## src/rtl/alu_seq.sv

```systemverilog
// Registered ALU with valid/ready handshakes on both sides.
// Single-cycle logic/arith/shift ops plus an iterative shift-add multiply.
module alu_seq #(
  parameter  int unsigned WIDTH = 8,
  localparam int unsigned SHW   = $clog2(WIDTH)
) (
  input  logic             clk,
  input  logic             rst_n,
  input  logic             in_valid,
  output logic             in_ready,
  input  logic [WIDTH-1:0] x,
  input  logic [WIDTH-1:0] y,
  input  logic [3:0]       funct,
  output logic             out_valid,
  input  logic             out_ready,
  output logic [WIDTH-1:0] result,
  output logic [WIDTH-1:0] result_hi,
  output logic             carry,
  output logic             zero,
  output logic             err,
  output logic             cmp
);

  localparam int unsigned PW = 2 * WIDTH;

  localparam logic [3:0] F_ADD = 4'b0101;
  localparam logic [3:0] F_SUB = 4'b0100;
  localparam logic [3:0] F_SHL = 4'b1110;
  localparam logic [3:0] F_SHR = 4'b0111;
  localparam logic [3:0] F_XOR = 4'b0001;
  localparam logic [3:0] F_AND = 4'b0011;
  localparam logic [3:0] F_OR  = 4'b0010;
  localparam logic [3:0] F_CMP = 4'b0110;
  localparam logic [3:0] F_DSH = 4'b1010;
  localparam logic [3:0] F_MUL = 4'b1000;

  typedef enum logic {IDLE, MUL} state_t;

  state_t           state;
  logic             live;
  logic [PW-1:0]    mcand;
  logic [PW-1:0]    acc;
  logic [WIDTH-1:0] mplier;
  logic [SHW-1:0]   step;

  logic             accept;
  logic [WIDTH:0]   sum;
  logic [WIDTH:0]   diff;
  logic [WIDTH-1:0] c_res;
  logic             c_carry;
  logic             c_err;
  logic [PW-1:0]    acc_nxt;

  // live gates in_ready low for the cycle right after reset
  assign in_ready = live && (state == IDLE) && (!out_valid || out_ready);
  assign accept   = in_valid && in_ready;

  // Single-cycle datapath; shifts by >= WIDTH naturally yield zero
  always_comb begin
    c_res   = '0;
    c_carry = 1'b0;
    c_err   = 1'b0;
    sum     = {1'b0, x} + {1'b0, y};
    diff    = {1'b0, x} - {1'b0, y};
    case (funct)
      F_ADD: begin
        c_res   = sum[WIDTH-1:0];
        c_carry = sum[WIDTH];
      end
      F_SUB: begin
        c_res   = diff[WIDTH-1:0];
        c_carry = diff[WIDTH];
      end
      F_SHL: c_res = x << y;
      F_SHR: c_res = x >> y;
      F_XOR: c_res = x ^ y;
      F_AND: c_res = x & y;
      F_OR:  c_res = x | y;
      F_CMP: c_res = x;
      F_DSH: c_res = y[SHW] ? (x >> y[SHW-1:0]) : (x << y[SHW-1:0]);
      F_MUL: c_res = '0;
      default: c_err = 1'b1;
    endcase
  end

  assign acc_nxt = mplier[0] ? (acc + mcand) : acc;

  always_ff @(posedge clk) begin
    if (!rst_n) begin
      state     <= IDLE;
      live      <= 1'b0;
      mcand     <= '0;
      acc       <= '0;
      mplier    <= '0;
      step      <= '0;
      out_valid <= 1'b0;
      result    <= '0;
      result_hi <= '0;
      carry     <= 1'b0;
      zero      <= 1'b0;
      err       <= 1'b0;
      cmp       <= 1'b0;
    end else begin
      live <= 1'b1;
      case (state)
        IDLE: begin
          if (accept) begin
            if (funct == F_MUL) begin
              mcand     <= {{WIDTH{1'b0}}, x};
              mplier    <= y;
              acc       <= '0;
              step      <= '0;
              out_valid <= 1'b0;
              state     <= MUL;
            end else begin
              result    <= c_res;
              result_hi <= '0;
              carry     <= c_carry;
              zero      <= (c_res == '0);
              err       <= c_err;
              out_valid <= 1'b1;
              if (funct == F_CMP) cmp <= (x == y);
            end
          end else if (out_ready) begin
            out_valid <= 1'b0;
          end
        end
        MUL: begin
          acc    <= acc_nxt;
          mcand  <= mcand << 1;
          mplier <= mplier >> 1;
          step   <= step + SHW'(1);
          if (step == SHW'(WIDTH - 1)) begin
            result    <= acc_nxt[WIDTH-1:0];
            result_hi <= acc_nxt[PW-1:WIDTH];
            carry     <= 1'b0;
            zero      <= (acc_nxt[WIDTH-1:0] == '0);
            err       <= 1'b0;
            out_valid <= 1'b1;
            state     <= IDLE;
          end
        end
      endcase
    end
  end

endmodule

```

## config.mk

```make
export PLATFORM = ihp-sg13g2
export DESIGN_NAME = alu_seq
export DESIGN_NICKNAME = d
export VERILOG_FILES = /design/src/rtl/alu_seq.sv
export SDC_FILE = /design/constraint.sdc
export NUM_CORES = 1
export LEC_CHECK = 0
export BUFFER_PORTS_ARGS = -buffer_cell sg13g2_buf_4
export CORE_MARGIN = 30
export CORE_UTILIZATION = 36
export CTS_CLUSTER_DIAMETER = 50
export CTS_CLUSTER_SIZE = 6
export DETAILED_ROUTE_END_ITERATION = 10
export MAX_ROUTING_LAYER = Metal4
export PLACE_DENSITY = 0.5
export SYNTH_ARGS = -nofsm -noshare
export SYNTH_HDL_FRONTEND = slang
export SYNTH_SLANG_ARGS = --single-unit
```

## constraint.sdc

```tcl
create_clock -name clk -period 2.43 [get_ports clk]
set_clock_uncertainty 0.2 [all_clocks]
set_input_delay 0 -clock clk [delete_from_list [all_inputs] [get_ports clk]]
set_output_delay 0 -clock clk [all_outputs]
set_load 0.1 [all_outputs]
```

## ihp-sg13g2_excerpts/config.mk

```make
# From ihp-sg13g2/config.mk (excerpt)
# The design's config.mk overrides what is set with ?=.
export DONT_USE_CELLS += \
sg13g2_lgcp_1 \
sg13g2_sighold \
sg13g2_slgcp_1 \
sg13g2_dfrbp_2
export IO_PLACER_V ?= Metal2
export IO_PLACER_H ?= Metal3
export MIN_ROUTING_LAYER    ?= Metal2
export MAX_ROUTING_LAYER    ?= Metal5
```

## ihp-sg13g2_excerpts/tech.lef

```lef
# From ihp-sg13g2/lef/sg13g2_tech.lef (excerpt)
LAYER Metal2
  TYPE ROUTING ;
  DIRECTION VERTICAL ;
  PITCH 0.48 ;
  WIDTH 0.20 ;
END Metal2
LAYER Metal3
  TYPE ROUTING ;
  DIRECTION HORIZONTAL ;
  PITCH 0.42 ;
  WIDTH 0.20 ;
END Metal3
LAYER Metal4
  TYPE ROUTING ;
  DIRECTION VERTICAL ;
  PITCH 0.48 ;
  WIDTH 0.20 ;
END Metal4
LAYER Metal5
  TYPE ROUTING ;
  DIRECTION HORIZONTAL ;
  PITCH 0.42 ;
  WIDTH 0.20 ;
END Metal5
# From ihp-sg13g2/lef/sg13g2_stdcell.lef (excerpt)
SITE CoreSite
  CLASS CORE ;
  SIZE 0.48 BY 3.78 ;
END CoreSite
```

## ihp-sg13g2_excerpts/setRC.tcl

```tcl
# From ihp-sg13g2/setRC.tcl (excerpt)
# kohm/um and pF/um, for estimates until the routed wires are extracted.
set_layer_rc -layer Metal2 -resistance 2.53519E-03 -capacitance 1.69121E-04
set_layer_rc -layer Metal3 -resistance 1.54329E-03 -capacitance 1.82832E-04
set_layer_rc -layer Metal4 -resistance 6.31424E-04 -capacitance 1.66454E-04
set_layer_rc -layer Metal5 -resistance 6.84051E-04 -capacitance 8.57431E-05
set_wire_rc -signal -resistance 2.07259E-03 -capacitance 1.73072E-04
set_wire_rc -clock -resistance 2.48603E-03 -capacitance 1.44812E-04
```

## ihp-sg13g2_excerpts/cells.lib

```liberty
/* Excerpt of the cell library that the flow read, with its values unchanged. It holds, for a
   selection of cell families, the type with the most instances after synthesis (run 1). It also
   covers part of the worst setup path after synthesis (run 1). Delay tables are given for some arcs
   of that path, cut to the rows and columns near its slews and loads. Where several tables fit an
   arc's edges, the slowest sets its delay; tables that set no delay on this path are left out. The
   other tables are samples, cut to their first index points. Everything else is left out. */
/* ihp-sg13g2/lib/sg13g2_stdcell_typ_1p20V_25C.lib */
library (sg13g2_stdcell_typ_1p20V_25C) {
  delay_model : table_lookup;
  capacitive_load_unit (1,pf);
  leakage_power_unit : "1pW";
  time_unit : "1ns";
  voltage_unit : "1V";
  nom_temperature : 25;
  nom_voltage : 1.2;
  operating_conditions (sg13g2_stdcell_typ_1p20V_25C) {
    process : 1;
    temperature : 25;
    voltage : 1.2;
  }
  lu_table_template (TIMING_DELAY_7x7ds1) {
    variable_1 : input_net_transition;
    variable_2 : total_output_net_capacitance;
  }
  power_lut_template (passive_POWER_7x1ds1) {
    variable_1 : input_transition_time;
  }
  cell (sg13g2_a21oi_1) {
    area : 9.072;
    cell_leakage_power : 114.477;
    pin (Y) {
      direction : "output";
      function : "!((A1*A2)+B1)";
      max_capacitance : 0.3;
    }
    pin (A1) {
      direction : "input";
      capacitance : 0.00301392;
      rise_capacitance : 0.00298592;
      fall_capacitance : 0.00304192;
    }
    pin (A2) {
      direction : "input";
      capacitance : 0.00304949;
      rise_capacitance : 0.00309582;
      fall_capacitance : 0.00300316;
    }
    pin (B1) {
      direction : "input";
      capacitance : 0.00287829;
      rise_capacitance : 0.0029488;
      fall_capacitance : 0.00280779;
    }
  }
  cell (sg13g2_a221oi_1) {
    area : 14.5152;
    pin (Y) {
      direction : "output";
      function : "!((A1*A2)+(B1*B2)+C1)";
      max_capacitance : 0.3;
      timing () {
        related_pin : "B2";
        timing_sense : negative_unate;
        timing_type : combinational;
        when : "(A1 * !A2 * B1 * !C1)";
        cell_rise (TIMING_DELAY_7x7ds1) {
          index_1 ("0.0186, 0.0966");
          index_2 ("0.001, 0.0234");
          values ( \
            "0.107336, 0.3069", \
            "0.136267, 0.33759" \
          );
        }
      }
    }
    pin (A1) {
      direction : "input";
      capacitance : 0.00296655;
      rise_capacitance : 0.00294125;
      fall_capacitance : 0.00299185;
    }
    pin (A2) {
      direction : "input";
      capacitance : 0.00300247;
      rise_capacitance : 0.00305076;
      fall_capacitance : 0.00295419;
    }
    pin (B1) {
      direction : "input";
      capacitance : 0.00292453;
      rise_capacitance : 0.00291621;
      fall_capacitance : 0.00293285;
    }
    pin (B2) {
      direction : "input";
      capacitance : 0.00302059;
      rise_capacitance : 0.00308525;
      fall_capacitance : 0.00295594;
    }
    pin (C1) {
      direction : "input";
      capacitance : 0.0028559;
      rise_capacitance : 0.00293337;
      fall_capacitance : 0.00277843;
    }
  }
  cell (sg13g2_and4_1) {
    area : 14.5152;
    pin (X) {
      direction : "output";
      function : "(A*B*C*D)";
      max_capacitance : 0.3;
      timing () {
        related_pin : "B";
        timing_sense : positive_unate;
        timing_type : combinational;
        cell_fall (TIMING_DELAY_7x7ds1) {
          index_1 ("0.0186, 0.0966, 0.174, 0.3294");
          index_2 ("0.001, 0.0234");
          values ( \
            "0.069027, 0.126704", \
            "0.106531, 0.165229", \
            "0.131452, 0.191854", \
            "0.167432, 0.231837" \
          );
        }
      }
    }
    pin (A) {
      direction : "input";
      capacitance : 0.00236977;
      rise_capacitance : 0.0023564;
      fall_capacitance : 0.00238314;
    }
    pin (B) {
      direction : "input";
      capacitance : 0.00249579;
      rise_capacitance : 0.00253026;
      fall_capacitance : 0.00246131;
    }
    pin (C) {
      direction : "input";
      capacitance : 0.00249119;
      rise_capacitance : 0.00253497;
      fall_capacitance : 0.00244741;
    }
    pin (D) {
      direction : "input";
      capacitance : 0.00249915;
      rise_capacitance : 0.00255237;
      fall_capacitance : 0.00244592;
    }
  }
  cell (sg13g2_dfrbpq_1) {
    area : 48.9888;
    cell_leakage_power : 510.516;
    pin (Q) {
      direction : "output";
      function : "IQ";
      max_capacitance : 0.3;
    }
    pin (CLK) {
      direction : "input";
      capacitance : 0.00276968;
      rise_capacitance : 0.00296935;
      fall_capacitance : 0.00253673;
      internal_power () {
        rise_power (passive_POWER_7x1ds1) {
          index_1 ("0.0186, 0.0966");
          values ( \
            "0.0110468, 0.0106605" \
          );
        }
      }
    }
    pin (D) {
      direction : "input";
      capacitance : 0.00141962;
      rise_capacitance : 0.00140953;
      fall_capacitance : 0.00142972;
    }
    pin (RESET_B) {
      direction : "input";
      capacitance : 0.00508666;
      rise_capacitance : 0.00509659;
      fall_capacitance : 0.00507838;
    }
    ff (IQ,IQN) {
      clear : "RESET_B'";
      clocked_on : "CLK";
      next_state : "D";
    }
  }
  cell (sg13g2_nand2_1) {
    area : 7.2576;
    cell_leakage_power : 81.2456;
    pin (Y) {
      direction : "output";
      function : "!(A*B)";
      max_capacitance : 0.3;
      timing () {
        related_pin : "A";
        timing_sense : negative_unate;
        timing_type : combinational;
        cell_rise (TIMING_DELAY_7x7ds1) {
          index_1 ("0.0186, 0.0966");
          index_2 ("0.001, 0.0234");
          values ( \
            "0.022718, 0.0868603", \
            "0.0437056, 0.129513" \
          );
        }
      }
    }
    pin (A) {
      direction : "input";
      capacitance : 0.00288593;
      rise_capacitance : 0.00292764;
      fall_capacitance : 0.00284422;
    }
    pin (B) {
      direction : "input";
      capacitance : 0.00297812;
      rise_capacitance : 0.00309603;
      fall_capacitance : 0.0028602;
    }
  }
  cell (sg13g2_nor2_1) {
    area : 7.2576;
    cell_leakage_power : 82.9235;
    pin (Y) {
      direction : "output";
      function : "!(A+B)";
      max_capacitance : 0.3;
    }
    pin (A) {
      direction : "input";
      capacitance : 0.00304068;
      rise_capacitance : 0.00301218;
      fall_capacitance : 0.00306918;
    }
    pin (B) {
      direction : "input";
      capacitance : 0.00291906;
      rise_capacitance : 0.00299277;
      fall_capacitance : 0.00284534;
    }
  }
  cell (sg13g2_nor4_2) {
    area : 21.7728;
    pin (Y) {
      direction : "output";
      function : "!(A+B+C+D)";
      max_capacitance : 0.6;
      timing () {
        related_pin : "A";
        timing_sense : negative_unate;
        timing_type : combinational;
        cell_rise (TIMING_DELAY_7x7ds1) {
          index_1 ("0.0186, 0.0966");
          index_2 ("0.001, 0.0468, 0.078");
          values ( \
            "0.111204, 0.386114, 0.570494", \
            "0.13666, 0.41212, 0.597162" \
          );
        }
      }
    }
    pin (A) {
      direction : "input";
      capacitance : 0.00575888;
      rise_capacitance : 0.00569235;
      fall_capacitance : 0.0058254;
    }
    pin (B) {
      direction : "input";
      capacitance : 0.00571716;
      rise_capacitance : 0.00569981;
      fall_capacitance : 0.0057345;
    }
    pin (C) {
      direction : "input";
      capacitance : 0.00567206;
      rise_capacitance : 0.00570015;
      fall_capacitance : 0.00564397;
    }
    pin (D) {
      direction : "input";
      capacitance : 0.00553397;
      rise_capacitance : 0.00571868;
      fall_capacitance : 0.00534926;
    }
  }
  cell (sg13g2_o21ai_1) {
    area : 9.072;
    cell_leakage_power : 126.64;
    pin (Y) {
      direction : "output";
      function : "!((A1+A2)*B1)";
      max_capacitance : 0.3;
      timing () {
        related_pin : "A1";
        timing_sense : negative_unate;
        timing_type : combinational;
        cell_fall (TIMING_DELAY_7x7ds1) {
          index_1 ("0.174, 0.3294");
          index_2 ("0.001, 0.0234");
          values ( \
            "0.089886, 0.206298", \
            "0.11147, 0.254549" \
          );
        }
      }
    }
    pin (A1) {
      direction : "input";
      capacitance : 0.00337155;
      rise_capacitance : 0.00346418;
      fall_capacitance : 0.00327892;
    }
    pin (A2) {
      direction : "input";
      capacitance : 0.0033406;
      rise_capacitance : 0.00352754;
      fall_capacitance : 0.00315366;
    }
    pin (B1) {
      direction : "input";
      capacitance : 0.00320963;
      rise_capacitance : 0.00329962;
      fall_capacitance : 0.00311964;
    }
  }
}
```

# After elaboration in Yosys (flattened, before gate mapping)
# Index checks and enable logic that the tools add are counted.
# Widths: inputs -> output; s select.
# totals
reg_bits	66
in_bits	24
output_inout_bits	22
# op_classes
add_sub_neg	4
n_eq_ne	17
shifts	4
n_mux	46
n_bitwise	5
reduce_logical	12
# ops
cell	count
$mux 16	5
$mux 8	9
$pmux 8 s9	1
$pmux 16 s2	2
$pmux 8 s2	3
$mux 1	17
$add 16x16->16	1
$eq 4x3->1 const B	4
$logic_not 8->1	2
$eq 4x4->1 const B	3
$pmux 1 s2	6
$reduce_or 10->1	1
$add 8x8->9	1
$sub 8x8->9	1
$and 8x8->8	1
$eq 4x2->1 const B	2
$eq 8x8->1	1
$or 8x8->8	1
$shl 8x3->8	1
$shl 8x8->8	1
$shr 8x3->8	1
$shr 8x8->8	1
$xor 8x8->8	1
$mux 3	2
14 further kinds	20

# Longest topological paths before layout
# Gate-level depths: netlist (run 1).
# depth
ltp_word	7
ltp_mapped	13
ltp_nobuf	9

# Worst setup path before layout (run 1)
# No wires, ideal clock.
# synth_timing
path_type	flip-flop to flip-flop
from	register acc[0]
to	register result_hi[5]
setup_time_ns	0.121
arrival_ns	1.563
required_ns	2.109
setup_slack_ns	0.546
stages_incl_launch_ff	12
n_path_buf	2
synth_period_minus_slack_ns	1.884
path_cell_list	dfrbpq_1 -> buf_16 -> and2_1 -> a221oi_1 -> or2_1 -> buf_8 -> a221oi_1 -> o21ai_1 -> and4_1 -> nor4_2 -> mux2_2 -> nand2_1
# synth_between
elab_chain_len	4
# synth_rtl
item	line	rtl
start: declaration	42	logic [PW-1:0] acc;
start signal: assignment	129	acc <= acc_nxt;
$add 16x16->16	86	assign acc_nxt = mplier[0] ? (acc + mcand) : acc;
$mux 16	86	
$mux 8	133	if (step == SHW'(WIDTH - 1)) begin
$pmux 8 s2	105	case (state)
end signal: assignment	135	result_hi <= acc_nxt[PW-1:WIDTH];
end: declaration	17	output logic [WIDTH-1:0] result_hi,
# No other way between the ends. The select of a mux whose other input is x is not followed.
# A chain may end at the register's enable or synchronous reset.

# Worst setup path after layout (run 1)
# layout_timing
from	register mcand[1]
to	register result_hi[5]
# layout_between
elab_chain_len	4
# layout_rtl
item	line	rtl
start: declaration	41	logic [PW-1:0] mcand;
start signal: assignment	109	mcand <= {{WIDTH{1'b0}}, x};
start signal: assignment	130	mcand <= mcand << 1;
$add 16x16->16	86	
$mux 16	86	
$mux 8	133	
$pmux 8 s2	105	
# No other way between the ends. The select of a mux whose other input is x is not followed.

# Cells and area after synthesis (run 1), for the excerpt's cell types
# synth_cells_by_type
lib_cell	count	total_area_um2
nand2_1	106	769.3
nor2_1	104	754.8
a21oi_1	70	635.0
o21ai_1	67	607.8
dfrbpq_1	66	3233.3
a221oi_1	21	304.8
and4_1	7	101.6
nor4_2	3	65.3
other types (34)	471	5049.5
total	915	11521.4

# Cell delays on the worst setup path before layout (run 1)
# No wires, ideal clock.
# synth_launch
path_type	flip-flop to flip-flop
launch_clock_arrival_ns	0.0000
# synth_arcs
lib_cell	arc	edge_in_out	input_slew_ns	output_load_pF	cell_delay_ns	out_arrival_ns
dfrbpq_1	CLK -> Q	rise -> rise	0.0000	0.0173	0.1948	0.1948
buf_16	A -> X	rise -> rise	0.0798	0.0257	0.0905	0.2853
and2_1	B -> X	rise -> rise	0.0233	0.0031	0.0791	0.3644
a221oi_1	B2 -> Y	rise -> fall	0.0270	0.0056	0.0725	0.4370
or2_1	A -> X	fall -> fall	0.0800	0.0084	0.1375	0.5744
buf_8	A -> X	fall -> fall	0.0441	0.0140	0.0798	0.6542
a221oi_1	B2 -> Y	fall -> rise	0.0218	0.0120	0.2070	0.8611
o21ai_1	A1 -> Y	rise -> fall	0.2178	0.0134	0.1645	1.0256
and4_1	B -> X	fall -> fall	0.1172	0.0058	0.1259	1.1516
nor4_2	A -> Y	fall -> rise	0.0331	0.0102	0.1711	1.3227
mux2_2	S -> X	rise -> fall	0.1504	0.0028	0.2113	1.5340
nand2_1	A -> Y	fall -> rise	0.0369	0.0014	0.0289	1.5628
# synth_capture
arrival_ns	1.5628
required_ns	2.1086
setup_slack_ns	0.5458

==> results of run 1 <==
## worst paths after layout
kind / cells past startpoint / start / end / slack [ns]
worst max-delay path: 10 / mcand[1]$_SDFFE_PN0P_ / result_hi[5]$_SDFFE_PN0P_ / 0.29
worst min-delay path: 5 / y[1] / cmp$_SDFFE_PN0P_ / 0.03
worst max register to register: 10 / mcand[1]$_SDFFE_PN0P_ / result_hi[5]$_SDFFE_PN0P_ / 0.29
worst min register to register: 2 / result_hi[1]$_SDFFE_PN0P_ / result_hi[1]$_SDFFE_PN0P_ / 0.09
## state kept, by name, summed over array words and instances, names as in the netlist
register / count
acc: 16
mcand: 16
mplier: 8
result: 8
result_hi: 8
step: 3
carry: 1
cmp: 1
err: 1
live: 1
out_valid: 1
state: 1
zero: 1
## power by group through the flow
stage          Combinational (W)  Clock (W)  Sequential (W)
2_1_floorplan           0.000238          0         0.00153
3_3_place_gp            0.000387          0         0.00151
3_5_place_dp            0.000384          0         0.00151
4_1_cts                 0.000403    0.00148         0.00149
5_1_grt                 0.000444    0.00152         0.00149
6_report                0.000406    0.00145         0.00149
## worst max-delay path, stage by stage, from the launching register on
cell and delay (ns):
dfrbpq_1 0.23, buf_1 0.15, and2_1 0.12, a221oi_1 0.05, or2_1 0.19, a221oi_1 0.29
o21ai_1 0.22, and4_1 0.14, nor4_2 0.19, mux2_2 0.22, nand2_1 0.03
## layout make-up
type,instances,area [sq um]
multi-input cells,724,7130
clock buffers,17,749
flip-flops and latches,66,3230
fillers,2059,18200
repair buffers,157,1650
inverters,31,169
tie cells,66,479
clock inverters,14,76.2
## cells by family after synthesis
logic type,count (synthesis)
multiplexers,24
AO/OA/AOI/OAI,226
flip-flops,66
other,1
AND/OR/NAND/NOR,441
XOR/XNOR,33
buffers and inverters,124
## per-stage QoR
stage | total power [W] | instance area [sq um] | worst slack (ns)
floorplan | 0.00177 | 12000 | 0.546
global placement | 0.00189 | 12300 | 0.276
detailed placement | 0.00189 | 12300 | 0.231
CTS | 0.00337 | 13500 | 0.298
global route | 0.00346 | 13500 | 0.165
finish | 0.00335 | 13500 | 0.287
## synth_stat cells
cell type  number
nand2b_2        1
and2_1         25
or3_2           1
nand2_2         1
nor2_1        104
mux4_1          1
buf_2          12
or4_1           5
a22oi_1        48
nor4_1          6
and3_1          5
nand3_1        38
mux2_2          2
nand4_1        11
nand2_1       106
inv_1          31
nor3_2          1
nor4_2          3
nand2b_1       27
nand3b_1        8
a221oi_1       21
buf_16          2
and4_2          1
or2_2           2
buf_8           9
o21ai_1        67
a21o_1         19
or2_1          11
a21oi_1        70
nor2b_1        28
and4_1          7
nor2b_2         2
buf_1          61
nor3_1         41
mux2_1         21
buf_4           9
a21oi_2         1
xnor2_1        23
or3_1           7
tiehi           1
dfrbpq_1       66
xor2_1         10
## layout by cell type (no fill, tap or decap), drive strengths merged, types with 8 or more instances in the layout
master and instances:
a21o 19, a21oi 71, a221oi 21, a22oi 48, and2 25, and4 8, buf 154, dfrbpq 66
dlygate4sd3 20, inv 45, mux2 23, nand2 107, nand2b 28, nand3 38, nand3b 8, nand4 11
nor2 104, nor2b 30, nor3 42, nor4 9, o21ai 67, or2 13, or3 8, tiehi 66
xnor2 23, xor2 10
## per-layer routing
| metal | up-vias | part of all wire | global-route usage |
|---|---|---|---|
| Metal5 | - | 0 | - |
| Metal4 | 0 | 0.045 | 0.00151 |
| Metal3 | 172 | 0.44 | 0.108 |
| Metal2 | 3143 | 0.52 | 0.177 |
| Metal1 | 3468 | - | - |
==> results.cfg, run 1 <==
[power_and_ir_drop]
comb_power_share = 0.121
power_density_mw_per_mm2 = 248
p_int_w = 0.00264
clkPwrFrac = 0.432
p_switching_w = 0.000708
seq_power_share = 0.446
peakVddDrop_mv = 13.5
p_leak_nw = 1190
switching_share = 0.212

[drt]
routed_wl_microns = 30400
wl_metal3_microns = 13300
first_pass_iters = 4
dr_wl_metal4_microns = 1360
route.layer.metal2.wl_microns = 15800
drt-initial-drc-count = 302
vias = 6783
drtAntennaViolNets = 0
wl_per_cell_microns = 28.3
drc = 0
via_per_inst = 6.31

[setup_path]
worst-path-max-fanout = 6
path_class = flip-flop to flip-flop
critPathLaunchType = flip-flop
cp.arrival_ns = 2.12
cp-end-kind = flip-flop
crit_required_ns = 2.41

[synth]
yosys_warnings = 1
synthSimpleGateAreaFrac = 0.335
synth_top_area_share = 0.281
ys_ff_latch = 66
yosysTopAreaCell = dfrbpq_1
synthMuxAreaShare = 0.0398
synth-xor-area-share = 0.0416
synth_comb_area_leader = simple AND/OR/NAND/NOR gates
netlist_area_sq_mm = 0.0115
synth_seq_area_share = 0.281
synthCells = 915
synth.avg_cell_area_sq_um = 12.6
synth_cell_types = 42
ys_top_cells_by_area = dfrbpq_1, nand2_1, nor2_1, a21oi_1, o21ai_1
synth_compound_area_frac = 0.202

[outcome]
violations = fanout limit
status = finished, violations left

[placed_design]
place.gp.congestion = 0.658
dpl.cell_count = 1024
io_buffers = 45
post-dp-hpwl_microns = 24300

[global_route]
track_usage = 0.0966
grt-ovfl-total = 0
antenna_found_initial = 0
grt_pass1_vias = 6812
grt_first_pass_wirelength_microns = 46200
grt_max_degree = 17

[clocking]
cts_resized = 0
clkLatencyLatePin_ns = 0.30
clock_path_buffers = 2
cts.sinks = 66
cts_hold_buf = 19
cts_made_buffers = 17
cts.reportedPaths.clkPinSlew_ns = 0.03
h-tree-depth = 4
cts_tree = built
cts_setup_buffers = 0
root_buffer = buf_8

[timing]
timing.hold.ws_ns = 0.0333
setup-tns-final_ns = 0
timing.final.crit_share = 0.882
fmax_ghz = 0.467
worstMarginPinSlew_ns = 0.385
drv_slew = 0
setup_viol = 0
hold_viol_final = 0
slew_headroom = 0.847
rsz0062_at_grt = false
drv_fanout = 1
min_period_ns = 2.14

[floorplanning]
rows = 47
start_util = 0.363
io_pins = 46
core_sq_mm = 0.0317
die-area_sq_mm = 0.0571
die_x_microns = 239
nWellTaps = 0
die_y_microns = 239

[flow_run]
maxCapViolCount = 0

[final_layout]
synthToLayoutAreaGrowth_pct = 17.0
final_cells = 1075
diodes = 0
fin_nets = 1087
final_core_util = 0.425
drive_gt1_frac = 0.0726

[min_path]
hp-class = input port to flip-flop
No activity file was read; power rests on OpenSTA's default activity.
==> run 2: changes to the inputs <==
clock period = 2.7 ns   (was 2.43 ns; I/O delays follow)
==> run 2 against run 1 <==
Compared with the run above:
- the run still ends with fanout limit unresolved
- largest cell class unchanged
- non-clock buffer count shrank 10
- design area shrank 0.66%
- critical path depth shrank 1
==> results.cfg, run 2 (synthesized netlist as in run 1, its figures left out) <==
[outcome]
status = finished, violations left
violations = fanout limit

[setup_path]
cp-startpoint = acc[1]$_SDFFE_PN0P_
worst-path-max-fanout = 8
crit_family = simple AND/OR/NAND/NOR gates
critPathLaunchType = flip-flop
crit_required_ns = 2.66
cp.arrival_ns = 2.26
slowest_delay_ns = 0.49
critPathBufInv = 0
cp-end-kind = flip-flop
path_class = flip-flop to flip-flop
slowest_stage = a221oi_1
r2r_start = acc[1]$_SDFFE_PN0P_
path_cells = or2_1 > a221oi_1 > or2_1 > nand2_1 > a221oi_1 > nor2_1 > nand3b_1 > or2_1 > a221oi_1

[global_route]
grt_pass1_vias = 6599
antenna_found_initial = 0
grt_first_pass_wirelength_microns = 44700
grt_max_degree = 17
track_usage = 0.0936
grt-ovfl-total = 0

[final_layout]
drive_gt1_frac = 0.0742
layout_commonest_cell = nand2_1
largestRegisters = acc x16, mcand x16
stdcell_area_sq_mm = 0.0134
diodes = 0
layout_common_cells = nand2_1, nor2_1, buf_1, a21oi_1, o21ai_1
fin_nets = 1077
num-fill-cells = 2076
synthToLayoutAreaGrowth_pct = 16.2

[drt]
vias = 6709
wl_per_cell_microns = 27.5
route.layer.metal2.wl_microns = 15200
first_pass_iters = 5
via_per_inst = 6.30
drt-initial-drc-count = 355
drc = 0
wl_metal3_microns = 13000
drtAntennaViolNets = 0
routed_wl_microns = 29300
dr_wl_metal4_microns = 1100

[timing]
hold_viol_final = 0
min_period_ns = 2.30
drv_fanout = 1
slew_headroom = 0.767
setup-tns-final_ns = 0
timing.final.crit_share = 0.850
setup_viol = 0
rsz0062_at_grt = false
drv_slew = 0
fmax_ghz = 0.436
worstMarginPinSlew_ns = 0.583

[power_and_ir_drop]
p_leak_nw = 1190
power_density_mw_per_mm2 = 223
peakVddDrop_mv = 14.5
p_total_w = 0.00299

[placed_design]
place.gp.congestion = 0.612
io_buffers = 45
place_area_sq_mm = 0.0123
post-dp-hpwl_microns = 23400

[clocking]
cts.sinks = 66
clock_path_buffers = 2
clkLatencyLatePin_ns = 0.30
cts_made_buffers = 17
root_buffer = buf_8
cts_setup_buffers = 0
cts.reportedPaths.clkPinSlew_ns = 0.03
h-tree-depth = 4
cts_tree = built

[floorplanning]
rows = 47
die_y_microns = 239
nWellTaps = 0
core_sq_mm = 0.0317
io_pins = 46
start_util = 0.363
die-area_sq_mm = 0.0571
die_x_microns = 239

[flow_run]
maxCapViolCount = 0

[min_path]
hp-start = x[0]
hp-class = input port to flip-flop
run 2: cell count changes in the layout (fill, tap and decap cells not counted):
cell	change
buf_2	+1
buf_1	-9
dlygate4sd3_1	-2
run 2: per-layer routing:
| metal | global-route usage | vias to the layer above | part of all wire |
|---|---|---|---|
| Metal5 | - | - | 0 |
| Metal4 | 0.00173 | 0 | 0.038 |
| Metal3 | 0.106 | 154 | 0.44 |
| Metal2 | 0.169 | 3105 | 0.52 |
| Metal1 | - | 3450 | - |
run 2: area by class of cell:
| type | count | area, sq um | share of cell area |
|---|---|---|---|
| inverters | 31 | 169 | 0.0126 |
| tie cells | 66 | 479 | 0.0358 |
| flip-flops and latches | 66 | 3230 | 0.241 |
| clock buffers | 17 | 749 | 0.0559 |
| multi-input cells | 724 | 7130 | 0.532 |
| clock inverters | 14 | 76.2 | 0.00569 |
| repair buffers | 147 | 1560 | 0.116 |
run 2: metrics by stage:
| step | setup slack [ns] | std cells | util | hold slack, ns |
|---|---|---|---|---|
| global placement | 0.398 | 1016 | 0.387 | -0.0909 |
| floorplan | 0.816 | 980 | - | -0.168 |
| CTS | 0.447 | 1065 | 0.422 | 0.0131 |
| finish | 0.405 | 1065 | 0.422 | 0.0314 |
| detailed placement | 0.420 | 1016 | 0.387 | -0.0909 |
| global route | 0.255 | 1065 | 0.422 | 0.0155 |
run 2: path summary, 6_finish.rpt:
kind	endpoint	slack, ns	cells after the start
max reg2reg	acc[11]$_SDFFE_PN0P_	0.40	9
min reg2reg	result_hi[1]$_SDFFE_PN0P_	0.08	2
max	acc[11]$_SDFFE_PN0P_	0.40	9
min	mcand[0]$_SDFFE_PN0P_	0.03	5
run 2: repair_timing:
item	CTS	global route
gates resized for setup	0	0
hold buffers	18	0
hold endpoints to repair	26	0
run 2: worst register-to-register path: stages, from the launching register on:
cell and delay (ns):
dfrbpq_1 0.24, or2_1 0.13, a221oi_1 0.18, or2_1 0.19, nand2_1 0.09, a221oi_1 0.49, nor2_1 0.18, nand3b_1 0.20
or2_1 0.14, a221oi_1 0.14
run 2: power by group:
group	switching, W	internal [W]
logic	0.000230	0.000131
registers	0.00000586	0.00134
clock network	0.000385	0.000901
total	0.000621	0.00237
==> run 3: changes to the inputs <==
HOLD_SLACK_MARGIN = 0.12   (was not set)
REMOVE_ABC_BUFFERS = 1   (was not set)
==> run 3 against run 2 <==
Compared with the run above:
- the flow still finishes with violations (fanout limit)
- count of clock-buffer cells in the layout unchanged
- first-iteration DRC count down 15%
- total power grew 0.44%
- sequential share of layout area decreased by 0.78 points
- via count up 1.4%
- design area grew 3.4%
- utilization grew 1.4 points
- worst hold slack better by 0.091 ns
- register-to-register slack got worse by 0.03 ns
- clock power is essentially flat
- final cell count grew 2.4%
- critical path type is now input port to flip-flop
- highest routed layer unchanged
==> results.cfg, run 3 (synthesized netlist as in run 1, its figures left out) <==
[power_and_ir_drop]
power_density_mw_per_mm2 = 217
p_leak_nw = 1180
p_int_w = 0.00238
p_switching_w = 0.000623
seq_power_share = 0.447
clkPwrFrac = 0.429
peakVddDrop_mv = 13.1
switching_share = 0.207
comb_power_share = 0.124

[placed_design]
place.gp.congestion = 0.614
pre_cts_ws_ns = 0.517
post-dp-hpwl_microns = 23400
io_buffers = 45

[setup_path]
cp-end-kind = flip-flop
r2r_start = state$_SDFF_PN0_
reg2reg_depth = 7
critPathLaunchType = input port
r2r_slack_ns = 0.37
cp.arrival_ns = 2.47
cp-startpoint = funct[1]
crit_required_ns = 2.68
path_class = input port to flip-flop
worst-path-max-fanout = 8

[drt]
vias = 6803
first_pass_iters = 5
via_per_inst = 6.24
drc = 0
drt-initial-drc-count = 303
wl_per_cell_microns = 26.9
drtAntennaViolNets = 0
routed_wl_microns = 29400

[clocking]
cts.sinks = 66
root_buffer = buf_8
cts.reportedPaths.clkPinSlew_ns = 0.03
clock_path_buffers = 2
cts_made_buffers = 17
h-tree-depth = 4
cts_setup_buffers = 0
cts_tree = built
clkLatencyLatePin_ns = 0.30

[global_route]
grt_pass1_vias = 6753
track_usage = 0.0938
grt-ovfl-total = 0
grt_first_pass_wirelength_microns = 45200
antenna_found_initial = 0
grt_max_degree = 17

[min_path]
hold_path_depth = 2
hp-class = flip-flop to flip-flop
hp-start = out_valid$_SDFFE_PN0P_

[outcome]
violations = fanout limit
status = finished, violations left

[timing]
setup-tns-final_ns = 0
timing.final.crit_share = 0.924
fmax_ghz = 0.401
rsz0062_at_grt = false
hold_viol_final = 0
drv_slew = 0
min_period_ns = 2.49
drv_fanout = 1
slew_headroom = 0.770
worstMarginPinSlew_ns = 0.576
setup_viol = 0
fin_ws_ns = 0.206

[final_layout]
fin_nets = 1103
drive_gt1_frac = 0.0715
num-fill-cells = 2030
final_core_util = 0.436
layout_commonest_cell = nand2_1
layout_common_cells = nand2_1, nor2_1, buf_1, a21oi_1, o21ai_1
largestRegisters = acc x16, mcand x16
synthToLayoutAreaGrowth_pct = 20.2
diodes = 0

[floorplanning]
die_y_microns = 239
rows = 47
nWellTaps = 0
io_pins = 46
die-area_sq_mm = 0.0571
start_util = 0.363
die_x_microns = 239
core_sq_mm = 0.0317

[flow_run]
maxCapViolCount = 0
## run 3: cell type report
type | instances | area [sq um] | share of cell area
repair buffers | 173 | 2010 | 0.145
clock buffers | 17 | 749 | 0.0541
multi-input cells | 724 | 7130 | 0.515
inverters | 31 | 169 | 0.0122
tie cells | 66 | 479 | 0.0346
clock inverters | 14 | 76.2 | 0.00550
flip-flops and latches | 66 | 3230 | 0.234
## run 3: worst paths after layout
kind	endpoint
max reg2reg	mplier[4]$_SDFFE_PN0P_
min	out_valid$_SDFFE_PN0P_
min reg2reg	out_valid$_SDFFE_PN0P_
max	mplier[4]$_SDFFE_PN0P_
## run 3: metal layers
layer | GRT usage | vias to the layer above | wire, microns
Metal1 | - | 3494 | -
Metal4 | 0 | 0 | 1030
Metal3 | 0.104 | 141 | 12700
Metal5 | - | - | 0
Metal2 | 0.175 | 3168 | 15700
## run 3: repair_timing
action / in CTS / in global routing
endpoints found under the hold margin: 52 / 0
hold buffers: 47 / 0
resized for setup: 0 / 0
setup endpoints to repair: 0 / 0
## run 3: power groups by stage
| stage | clock network (W) | registers, W | logic [W] |
|---|---|---|---|
| 2_1_floorplan | 0 | 0.00138 | 0.000167 |
| 6_report | 0.00129 | 0.00134 | 0.000372 |
| 5_1_grt | 0.00137 | 0.00134 | 0.000407 |
| 3_5_place_dp | 0 | 0.00136 | 0.000340 |
| 3_3_place_gp | 0 | 0.00136 | 0.000344 |
| 4_1_cts | 0.00132 | 0.00134 | 0.000370 |
## run 3: critical path, cell delays in order
cell	delay (ns)
dlygate4sd3_1	0.36
buf_4	0.09
buf_1	0.14
nor3_1	0.19
nand2_1	0.15
nor4_2	0.33
buf_1	0.28
a22oi_1	0.09
dlygate4sd3_1	0.40
a21oi_1	0.06
dlygate4sd3_1	0.38
## run 3: metrics by stage
| stage | total power (W) | instance area [sq um] | hold slack (ns) | cells |
|---|---|---|---|---|
| 2_1_floorplan | 0.00155 | 11000 | -0.168 | 887 |
| 3_3_place_gp | 0.00170 | 12300 | 0.0172 | 1013 |
| 3_5_place_dp | 0.00170 | 12300 | 0.0137 | 1013 |
| 4_1_cts | 0.00303 | 13800 | 0.123 | 1091 |
| 5_1_grt | 0.00312 | 13800 | 0.132 | 1091 |
| 6_report | 0.00300 | 13800 | 0.122 | 1091 |
